File: src/rtl/gf4_mul_dom.sv
// Two-share DOM-indep GF(2^4) normal-basis multiplier for the masked Canright S-box.
// Consumes the 9-bit factor vectors of both operands and both shares. Each AND position
// produces two inner-domain terms and two cross-domain terms. The cross-domain terms are
// refreshed with one bit of z each. All four vectors are registered before anything
// recombines, and a linear map then produces a 4-bit product share per domain.
//
// Optional feature, selected by defining GF4_MUL_OUT_REG_EN:
//   Undefined: a single register stage, latency 1.
//   Defined:   a second stage registers the mapped 4-bit shares, latency 2. The two stages
//              form a two-entry pipeline that keeps full throughput.
module gf4_mul_dom #(
    parameter int unsigned FW = 9
) (
    input  logic          clk,
    input  logic          rst,
    input  logic          in_valid,
    output logic          in_ready,
    input  logic [FW-1:0] qa0,
    input  logic [FW-1:0] qa1,
    input  logic [FW-1:0] qb0,
    input  logic [FW-1:0] qb1,
    input  logic [FW-1:0] z,
    output logic          out_valid,
    input  logic          out_ready,
    output logic [3:0]    p0,
    output logic [3:0]    p1
);

    // The bit layout of the factor vector is fixed, so no other width is meaningful.
    if (FW != 9) begin : g_fw_check
        $error("gf4_mul_dom: FW must be 9");
    end

    // The linear output map from a 9-bit domain vector to a 4-bit product share.
    function automatic logic [3:0] lin_map(input logic [FW-1:0] e);
        logic [3:0] r;
        r[3] = e[4] ^ e[5] ^ e[6] ^ e[8];
        r[2] = e[3] ^ e[5] ^ e[6] ^ e[7];
        r[1] = e[1] ^ e[2] ^ e[6] ^ e[8];
        r[0] = e[0] ^ e[2] ^ e[6] ^ e[7];
        return r;
    endfunction

    logic          accept;

    // Stage-1 share registers, one per domain term.
    logic [FW-1:0] i00_d, i11_d, c01_d, c10_d;
    logic [FW-1:0] i00_q, i11_q, c01_q, c10_q;

    // Per-domain vectors after the register; the two domains never mix.
    logic [FW-1:0] e0, e1;

    // Inner and cross terms. The cross terms are masked with z before they reach a flop.
    always_comb begin
        i00_d = qa0 & qb0;
        i11_d = qa1 & qb1;
        c01_d = (qa0 & qb1) ^ z;
        c10_d = (qa1 & qb0) ^ z;
    end

    // The share registers load only on accept, so z is consumed exactly once per operand.
    always_ff @(posedge clk or posedge rst) begin
        if (rst) begin
            i00_q <= '0;
            i11_q <= '0;
            c01_q <= '0;
            c10_q <= '0;
        end else if (accept) begin
            i00_q <= i00_d;
            i11_q <= i11_d;
            c01_q <= c01_d;
            c10_q <= c10_d;
        end
    end

    // Each domain combines only its own inner term and its own cross term.
    always_comb begin
        e0 = i00_q ^ c01_q;
        e1 = i11_q ^ c10_q;
    end

`ifdef GF4_MUL_OUT_REG_EN

    logic       s1_valid_d, s1_valid_q;
    logic       out_valid_d, out_valid_q;
    logic       adv1, adv2;
    logic [3:0] p0_d, p1_d, p0_q, p1_q;

    // Stage 2 can take data when it is empty or being drained.
    // Stage 1 advances when it holds data and stage 2 can take it.
    always_comb begin
        adv2     = ~out_valid_q | out_ready;
        adv1     = s1_valid_q & adv2;
        in_ready = ~s1_valid_q | adv2;
        accept   = in_valid & in_ready;
    end

    // Next-state logic for the valid bits of both stages.
    always_comb begin
        s1_valid_d  = s1_valid_q;
        out_valid_d = out_valid_q;
        if (accept) begin
            s1_valid_d = 1'b1;
        end else if (adv1) begin
            s1_valid_d = 1'b0;
        end
        if (adv1) begin
            out_valid_d = 1'b1;
        end else if (out_ready) begin
            out_valid_d = 1'b0;
        end
    end

    // Valid bits for both stages, kept separate from the share flops.
    always_ff @(posedge clk or posedge rst) begin
        if (rst) begin
            s1_valid_q  <= 1'b0;
            out_valid_q <= 1'b0;
        end else begin
            s1_valid_q  <= s1_valid_d;
            out_valid_q <= out_valid_d;
        end
    end

    // The mapped shares feed the stage-2 registers, which stay separate per domain.
    always_comb begin
        p0_d = lin_map(e0);
        p1_d = lin_map(e1);
    end

    // The stage-2 share registers load only when stage 1 hands over a product.
    always_ff @(posedge clk or posedge rst) begin
        if (rst) begin
            p0_q <= 4'h0;
            p1_q <= 4'h0;
        end else if (adv1) begin
            p0_q <= p0_d;
            p1_q <= p1_d;
        end
    end

    assign out_valid = out_valid_q;
    assign p0        = p0_q;
    assign p1        = p1_q;

`else

    logic out_valid_d, out_valid_q;

    // in_ready depends only on the output state and out_ready, never on in_valid.
    always_comb begin
        in_ready = ~out_valid_q | out_ready;
        accept   = in_valid & in_ready;
    end

    // A new accept keeps out_valid high, which gives back-to-back transfers without a bubble.
    always_comb begin
        out_valid_d = out_valid_q;
        if (accept) begin
            out_valid_d = 1'b1;
        end else if (out_ready) begin
            out_valid_d = 1'b0;
        end
    end

    // Output valid flag.
    always_ff @(posedge clk or posedge rst) begin
        if (rst) begin
            out_valid_q <= 1'b0;
        end else begin
            out_valid_q <= out_valid_d;
        end
    end

    // The map is linear per domain and is driven only by flops.
    always_comb begin
        p0 = lin_map(e0);
        p1 = lin_map(e1);
    end

    assign out_valid = out_valid_q;

`endif

endmodule
File: config.mk
export PLATFORM = asap7
export DESIGN_NAME = gf4_mul_dom
export DESIGN_NICKNAME = d
export VERILOG_FILES = /design/src/rtl/gf4_mul_dom.sv
export SDC_FILE = /design/constraint.sdc
export NUM_CORES = 1
export LEC_CHECK = 0
export ABC_AREA = 0
export BUFFER_PORTS_ARGS = -buffer_cell BUFx2_ASAP7_75t_R
export CORE_MARGIN = 1.2
export CORE_UTILIZATION = 45
export CORNER = WC
export CTS_BUF_LIST = BUFx4_ASAP7_75t_R
export CTS_CLUSTER_DIAMETER = 15
export DETAILED_ROUTE_END_ITERATION = 10
export GPL_TIMING_DRIVEN = 0
export PLACE_DENSITY_LB_ADDON = 0.12
export SLEW_MARGIN = 10
export SYNTH_ARGS = -nofsm -noshare
export SYNTH_HDL_FRONTEND = slang
export SYNTH_SLANG_ARGS = --single-unit
File: constraint.sdc
# times in ps, capacitances in fF
create_clock -name clk -period 860 [get_ports clk]
set_input_delay 172 -clock clk [delete_from_list [all_inputs] [get_ports clk]]
set_output_delay 172 -clock clk [all_outputs]
set_load 10 [all_outputs]
==> impl_metrics.tcl, run 1 <==
set metrics [dict create \
    status "finished, final reports clean" \
    hp-start "c01_q[7]" \
    synth_warnings 1 \
    ir_worst_vdd_uv 1940 \
    start_kind "flop" \
    die_h_microns 11.0 \
    drc_errors 0 \
    ios 59 \
    max_cap_violations 0 \
    cp_slowest_cell "DFFASRHQNx1" \
    initial_core_util 0.469 \
    diodes 0 \
    tightest_slew_ps 91.0 \
    max-slew-margin-rel 0.716 \
    fin_area_sq_um 42.1 \
    vias_per_cell 6.10 \
    wl_per_cell_microns 1.68 \
    grt_pass1_wl_microns 1030 \
    cts_tree "done" \
    clock-sinks 37 \
    place_area_sq_um 41.4 \
    rsz0062_at_grt "no" \
    gp_congestion 0.523 \
    worstPathMaxFanout 2 \
    finalHoldViolCount 0 \
    dr_total_vias 2331 \
    synth-seq-cells 37 \
    clock.fmax_mhz 1720 \
    slowest_delay_ps 108 \
    cts_resized 0 \
    fin_tns_setup_ps 0 \
    clk_latency_ps 79 \
    drt_iter0_markers 52 \
    yosysTopAreaCell "DFFASRHQNx1" \
    critPathKind "reg2out" \
    yosysUniqueCellTypes 16 \
    syn_inst 217 \
    path_clk_slew_ps 32 \
    drt-m2-wl_microns 256 \
    core_area_sq_um 71.4 \
    ctsLongestPathBuffers 2 \
    finalCriticalPeriod_ps 582 \
    antenna_left 0 \
    cp.required_ps 688 \
    port-buffer-count 58 \
    cts_buffers 5 \
    cts_setup_buffers 0 \
    synth.top_cells.by_area "DFFASRHQNx1, XNOR2x2, AOI21x1" \
    cp-startpoint "c01_q[5]" \
    die_width_microns 11.0 \
    setup_viol 0 \
    grt_pass1_vias 2228 \
    route.m3.wl_microns 298 \
    syn_to_final_growth_pct 25.6 \
    power_density_nw_per_um2 3880 \
    fin_nets 369 \
    hold_ws_ps 86.4 \
    path_buf_inv 1 \
    syn-cell-area_sq_um 33.5 \
    min_period_over_period 0.677 \
    postCtsHoldBufs 0 \
    skew_ps 4.72 \
    die_area_sq_um 122 \
    r2r_start "out_valid" \
    cts_max_level 2 \
    grt_use_total 0.0672 \
    crit_arrival_ps 410 \
    hold_class "reg2reg" \
    crit_top_cell "XNOR2x2" \
    drt_pass1_iterations 3 \
    hpwl_microns 511 \
    wl_m4_microns 56 \
    std_cell_rows 31 \
    path_delay_family "XOR/XNOR gates" \
    total_power_mw 0.163 \
    grt_max_degree 14 \
    slew_violations 0 \
    syn_avg_cell_area_sq_um 0.154 \
    ys_seq_area_frac 0.419 \
    p_leak_nw 395 \
    cp-end-kind "output port" \
    layout-drive-gt1-share 0.459 \
    root_buffer "BUFx4" \
    cp_cell_sequence "XOR2x2 > XNOR2x2 > XNOR2x2 > BUFx2" \
    layout.cells.most_common "BUFx2" \
    routed_wl_microns 643 \
    final_cell_mix "BUFx2, DFFASRHQNx1, TIEHIx1" \
    synth_top_area_frac 0.419 \
    grt_overflow 0 \
]
## state kept, by name, indices dropped and copies added (netlist names)
name and count:
out_valid 1, i11_q 9, c10_q 9, c01_q 9
i00_q 9
## final cells by class
class | instances | area [sq um]
multi-input combinational | 150 | 17.5
inverter | 21 | 0.933
timing repair buffer | 60 | 4.52
clock inverter | 1 | 0.0583
tie | 37 | 1.62
sequential | 37 | 14.0
buffer | 8 | 1.05
tap | 62 | 1.81
clock buffer | 6 | 0.612
fill | 415 | 29.3
## power by group
group | total [mW] | internal, mW | switching (mW)
Sequential | 0.0427 | 0.0386 | 0.00406
Clock | 0.0224 | 0.0101 | 0.0123
Combinational | 0.0981 | 0.0412 | 0.0567
## synth_stat cells (all sizes together)
cell type / count
BUF: 8
INV: 21
TIEHI: 1
XOR2: 4
NAND2: 2
AND3: 36
AOI21: 36
OR2: 1
AO21: 18
DFFASRHQN: 37
XNOR2: 34
OA21: 19
## path summary, 6_finish.rpt
path / slack, ps / to / cells past startpoint
setup reg to reg: 525 / i00_q[8] / 5
hold / removal: 86 / c01_q[7] / 1
min in group asynchronous: 107 / c01_q[4] / 2
setup / recovery: 278 / p0[2] / 4
hold reg to reg: 86 / c01_q[7] / 1
max in group asynchronous: 624 / c01_q[7] / 4
## metrics by stage
stage,setup WS [ps],std cells,util
6_report,278,382,0.589
5_1_grt,266,382,0.589
4_1_cts,277,382,0.589
3_5_place_dp,368,375,0.580
3_3_place_gp,369,373,0.576
2_1_floorplan,403,253,-
## cells by family (layout without fill, tap and decap cells)
group	after synthesis	count (layout)	share of synthesized area
AO/OA/AOI/OAI	73	73	0.236
XOR/XNOR	38	38	0.182
buffers and inverters	29	96	0.0588
flip-flops	37	37	0.419
other	1	37	0.00131
AND/OR/NAND/NOR	39	39	0.104
## per-layer routing
metal	track usage	share of wire	vias up
M7	0	0	-
M6	0	0	0
M5	0.0257	0.048	0
M4	0.0297	0.087	32
M3	0.124	0.46	110
M2	0.151	0.40	1292
M1	-	-	897
(Power assumes the default switching activity.)
==> run 2: changes to the inputs <==
==> constraint.sdc (replaced) <==
# times in ps, capacitances in fF
create_clock -name clk -period 500 [get_ports clk]
set_input_delay 100 -clock clk [delete_from_list [all_inputs] [get_ports clk]]
set_output_delay 100 -clock clk [all_outputs]
set_load 10 [all_outputs]
==> run 2 against run 1 <==
Net effect: die area unchanged; worst hold slack worse by 52 ps; register-to-register slack lost 360 ps; utilization up 1.9 points; non-clock buffer count up 12; clock power increased by 71%; sequential power is 70% higher; design area is 3.2% higher; sequential share of layout area shrank 1.0 points; critical endpoint is now p1[3].
==> impl_metrics.tcl, run 2 (synthesis gave the netlist of run 1 again) <==
set metrics [dict create \
    place_ws_ps 79.5 \
    critPathKind "reg2out" \
    cts_tree "done" \
    power.clock.fraction 0.127 \
    tightest_slew_ps 89.1 \
    vias_per_cell 6.08 \
    skew_ps 4.83 \
    fin_tns_setup_ps 0 \
    r2r_start "out_valid" \
    fin_nets 381 \
    ir_worst_vdd_uv 3580 \
    max-slew-margin-rel 0.722 \
    grt_pass1_wl_microns 1040 \
    initial_core_util 0.469 \
    clock-sinks 37 \
    layout-drive-gt1-share 0.479 \
    final_cell_mix "BUFx2, DFFASRHQNx1, TIEHIx1" \
    grt_pass1_vias 2234 \
    cp.required_ps 400 \
    seqPwrFrac 0.240 \
    reg2reg_depth 5 \
    finalHoldViolCount 0 \
    ctsLongestPathBuffers 2 \
    route.m3.wl_microns 305 \
    ff2ff_setup_slack_ps 165 \
    hpwl_microns 511 \
    cts_max_level 2 \
    start_kind "flop" \
    cp-end-kind "output port" \
    grt_use_total 0.0674 \
    slew_violations 0 \
    port-buffer-count 58 \
    drt-m2-wl_microns 258 \
    grt_max_degree 14 \
    drt_pass1_iterations 2 \
    drc_errors 0 \
    p_leak_nw 420 \
    power_frac_comb 0.634 \
    clock.fmax_mhz 2040 \
    power_density_nw_per_um2 6990 \
    fillers 417 \
    grt_overflow 0 \
    syn_to_final_growth_pct 29.6 \
    path_clk_slew_ps 31 \
    power.switching_mw 0.129 \
    wl_per_cell_microns 1.66 \
    die_h_microns 11.0 \
    core_area_sq_um 71.4 \
    gp_congestion 0.523 \
    layout.cells.most_common "BUFx2" \
    clk_latency_ps 79 \
    min_period_over_period 0.980 \
    wl_m4_microns 60 \
    routed_wl_microns 655 \
    die_width_microns 11.0 \
    r2r-end "i00_q[8]" \
    p_int_mw 0.173 \
    worstPathMaxFanout 2 \
    setup_viol 0 \
    root_buffer "BUFx4" \
    finalCriticalPeriod_ps 490 \
    hold_class "in2async" \
    dr_total_vias 2395 \
    drt_iter0_markers 37 \
    switching_share 0.427 \
    diodes 0 \
    ios 59 \
    die_area_sq_um 122 \
    postCtsHoldBufs 0 \
    crit_arrival_ps 390 \
    std_cell_rows 31 \
    cts_buffers 5 \
    status "finished, final reports clean" \
    max_cap_violations 0 \
    antenna_left 0 \
    setup_ws_ps 10.2 \
]
## run 2: cell types whose count changed in the layout (fill, tap and decap cells not counted), sizes merged
cell	before	now
BUF	74	86
## run 2: power groups by stage
| stage | logic [mW] | registers, mW | clock network (mW) |
|---|---|---|---|
| 6_report | 0.192 | 0.0728 | 0.0384 |
| 5_1_grt | 0.198 | 0.0734 | 0.0414 |
| 4_1_cts | 0.177 | 0.0734 | 0.0388 |
| 3_5_place_dp | 0.170 | 0.0749 | 0 |
| 3_3_place_gp | 0.169 | 0.0748 | 0 |
| 2_1_floorplan | 0.137 | 0.0741 | 0 |
## run 2: worst max path at each step
stage	startpoint	end	cells past startpoint
floorplan	c01_q[5]	p0[2]	3
global placement	c01_q[5]	p0[2]	4
CTS	c01_q[5]	p0[3]	4
global route	c01_q[6]	p0[2]	4
finish	c10_q[6]	p1[3]	4
detailed placement	c10_q[6]	p1[2]	4
## run 2: per-stage QoR
| stage | area, sq um | std cells | total power [mW] | hold slack [ps] | util |
|---|---|---|---|---|---|
| final | 43.4 | 394 | 0.303 | 34.2 | 0.608 |
| after global routing | 43.4 | 394 | 0.313 | 31.9 | 0.608 |
| after CTS | 42.3 | 384 | 0.289 | 34.4 | 0.593 |
| after detailed placement | 41.4 | 375 | 0.245 | 87.0 | 0.580 |
| after global placement | 41.1 | 373 | 0.244 | 86.4 | 0.576 |
| after floorplan | 35.1 | 253 | 0.211 | 83.7 | - |
## run 2: area by class of cell
class / instances / area, sq um / area share
Buffer: 8 / 1.05 / 0.0242
Clock buffer: 6 / 0.612 / 0.0141
Clock inverter: 1 / 0.0583 / 0.00134
Inverter: 21 / 0.933 / 0.0215
Multi-Input combinational cell: 150 / 17.5 / 0.402
Sequential cell: 37 / 14.0 / 0.323
Tap cell: 62 / 1.81 / 0.0416
Tie cell: 37 / 1.62 / 0.0373
Timing Repair Buffer: 72 / 5.86 / 0.135
## run 2: timing repair
action,CTS,global route
pin swaps,0,1
gates resized for setup,8,12
setup endpoints to repair,8,8
setup buffers,2,10
## run 2: routing by layer
layer	part of all wire	vias up	global-route usage
M2	0.39	1307	0.152
M7	0	-	0
M5	0.046	0	0.0257
M1	-	921	-
M3	0.47	135	0.125
M4	0.092	32	0.0297
M6	0	0	0
## run 2: worst max-delay path, cell delays in order, from the launching register on
cell and delay [ps]:
DFFASRHQNx1 95, XNOR2x2 66, XNOR2x2 50, XNOR2x2 54, BUFx3 44
==> run 3: changes to the inputs <==
--- a/config.mk
+++ b/config.mk
@@ -8,13 +8,14 @@
 export ABC_AREA = 0
 export BUFFER_PORTS_ARGS = -buffer_cell BUFx2_ASAP7_75t_R
 export CORE_MARGIN = 1.2
-export CORE_UTILIZATION = 45
+export CORE_UTILIZATION = 50
 export CORNER = WC
 export CTS_BUF_LIST = BUFx4_ASAP7_75t_R
 export CTS_CLUSTER_DIAMETER = 15
 export DETAILED_ROUTE_END_ITERATION = 10
 export GPL_TIMING_DRIVEN = 0
 export PLACE_DENSITY_LB_ADDON = 0.12
+export SKIP_LAST_GASP = 1
 export SLEW_MARGIN = 10
 export SYNTH_ARGS = -nofsm -noshare
 export SYNTH_HDL_FRONTEND = slang
==> run 3 against run 2 <==
Net effect: worst hold slack got worse by 5.1 ps; sequential share of layout area barely moved; highest routed layer unchanged; critical path type unchanged; utilization rose by 7.7 points; largest power group unchanged; first-iteration DRC count rose by 110%.
==> impl_metrics.tcl, run 3 (synthesis gave the netlist of run 1 again) <==
set metrics [dict create \
    initial_core_util 0.528 \
    std_cell_rows 29 \
    status "finished, final reports clean" \
    crit_end "p0[1]" \
    drt-m2-wl_microns 237 \
    grt_pass1_vias 2331 \
    cp-startpoint "c01_q[6]" \
    clock-sinks 37 \
    slowest_delay_ps 95 \
    start_kind "flop" \
    m2_usage 0.157 \
    max_cap_violations 0 \
    power_density_nw_per_um2 6950 \
    cp-end-kind "output port" \
    final_cell_mix "BUFx2, DFFASRHQNx1, TIEHIx1" \
    cp.depth 4 \
    antenna_left 0 \
    port-buffer-count 58 \
    crit_arrival_ps 391 \
    syn_to_final_growth_pct 29.7 \
    grt_util_m4 0.0238 \
    dr_total_vias 2386 \
    r2r_start "out_valid" \
    cp_slowest_cell "DFFASRHQNx1" \
    max-slew-margin-rel 0.740 \
    grt_use_total 0.0754 \
    path_buf_inv 1 \
    cts_tree "done" \
    worstPathMaxFanout 2 \
    ir_worst_vdd_uv 2040 \
    cp_cell_sequence "XNOR2x2 > XNOR2x2 > XNOR2x2 > BUFx4f" \
    fillers 374 \
    die_width_microns 10.6 \
    path_delay_family "XOR/XNOR gates" \
    grt_max_degree 19 \
    tightest_slew_ps 83.1 \
    r2r-end "i11_q[8]" \
    p_leak_nw 422 \
    core_area_sq_um 63.4 \
    rsz0062_at_grt "yes" \
    drt_pass1_iterations 3 \
    crit_top_cell "XNOR2x2" \
    vias_per_cell 6.09 \
    fin_area_sq_um 43.4 \
    place_area_sq_um 41.4 \
    grt_overflow 0 \
    wl_per_cell_microns 1.67 \
    dp.cells 371 \
    hold_class "in2async" \
    clock.fmax_mhz 2040 \
    ff2ff_setup_slack_ps 169 \
    fin_nets 382 \
    ctsLongestPathBuffers 2 \
    root_buffer "BUFx4" \
    drt_iter0_markers 76 \
    ios 59 \
    slew_violations 0 \
    path_clk_slew_ps 34 \
    cts_max_level 2 \
    diodes 0 \
    cts_buffers 5 \
    finalHoldViolCount 0 \
    wl_m4_microns 54 \
    layout.cells.most_common "BUFx2" \
    die_h_microns 10.6 \
    layout-drive-gt1-share 0.482 \
    routed_wl_microns 653 \
    reg2reg_depth 5 \
    drc_errors 0 \
    die_area_sq_um 112 \
    grt_pass1_wl_microns 1060 \
    gp_congestion 0.552 \
    globalRoute.busiestLayer "M2" \
    route.m3.wl_microns 323 \
    skew_ps 4.07 \
    fin_tns_setup_ps 0 \
    cp.required_ps 400 \
    grtUsagem3 0.153 \
    postCtsHoldBufs 0 \
    layoutNonFillerInstCount 392 \
    min_period_over_period 0.981 \
    critPathKind "reg2out" \
    hpwl_microns 514 \
    finalCriticalPeriod_ps 491 \
    clk_latency_ps 79 \
    setup_viol 0 \
]
-- run 3: per-stage QoR --
stage,utilization,hold WS (ps),worst slack [ps],power (mW)
global placement,0.646,86.0,80.6,0.244
CTS,0.671,28.7,2.30,0.290
global route,0.685,26.7,0.123,0.311
finish,0.685,29.1,9.31,0.302
detailed placement,0.652,86.9,80.6,0.245
floorplan,-,83.7,115,0.211
-- run 3: repair_timing --
action | 4_1_cts | 5_1_grt
gates resized for setup | 8 | 11
setup buffers | 5 | 8
endpoints found under the setup margin | 8 | 8
pin swaps | 0 | 4
cloned | 0 | 0
-- run 3: worst min-delay path by stage --
stage	depth (start not counted)	startpoint	to	slack [ps]
6_report	2	rst	c01_q[5]	29
5_1_grt	2	rst	c01_q[5]	27
4_1_cts	2	rst	c01_q[5]	29
3_5_place_dp	1	c10_q[5]	c10_q[5]	87
3_3_place_gp	1	c01_q[4]	c01_q[4]	86
2_1_floorplan	1	c01_q[2]	c01_q[2]	84
-- run 3: cell type report --
cell class | count | area, sq um | share of cell area
plain buffers | 8 | 1.05 | 0.0242
clock buffers | 5 | 0.510 | 0.0117
clock inverters | 3 | 0.175 | 0.00403
inverters | 21 | 0.933 | 0.0215
multi-input cells | 150 | 17.5 | 0.402
flip-flops and latches | 37 | 14.0 | 0.323
well taps | 58 | 1.69 | 0.0389
tie cells | 37 | 1.62 | 0.0372
repair buffers | 73 | 5.99 | 0.138
-- run 3: layer usage --
| layer | vias up | share of wire |
|---|---|---|
| M6 | 0 | 0 |
| M1 | 924 | - |
| M4 | 41 | 0.083 |
| M3 | 125 | 0.49 |
| M2 | 1296 | 0.36 |
| M5 | 0 | 0.058 |
| M7 | - | 0 |
-- run 3: where the power goes --
group / leakage (nW) / internal [mW] / switching, mW
combinational: 322 / 0.0882 / 0.103
clock: 10.4 / 0.0154 / 0.0227
sequential: 89.3 / 0.0663 / 0.00652
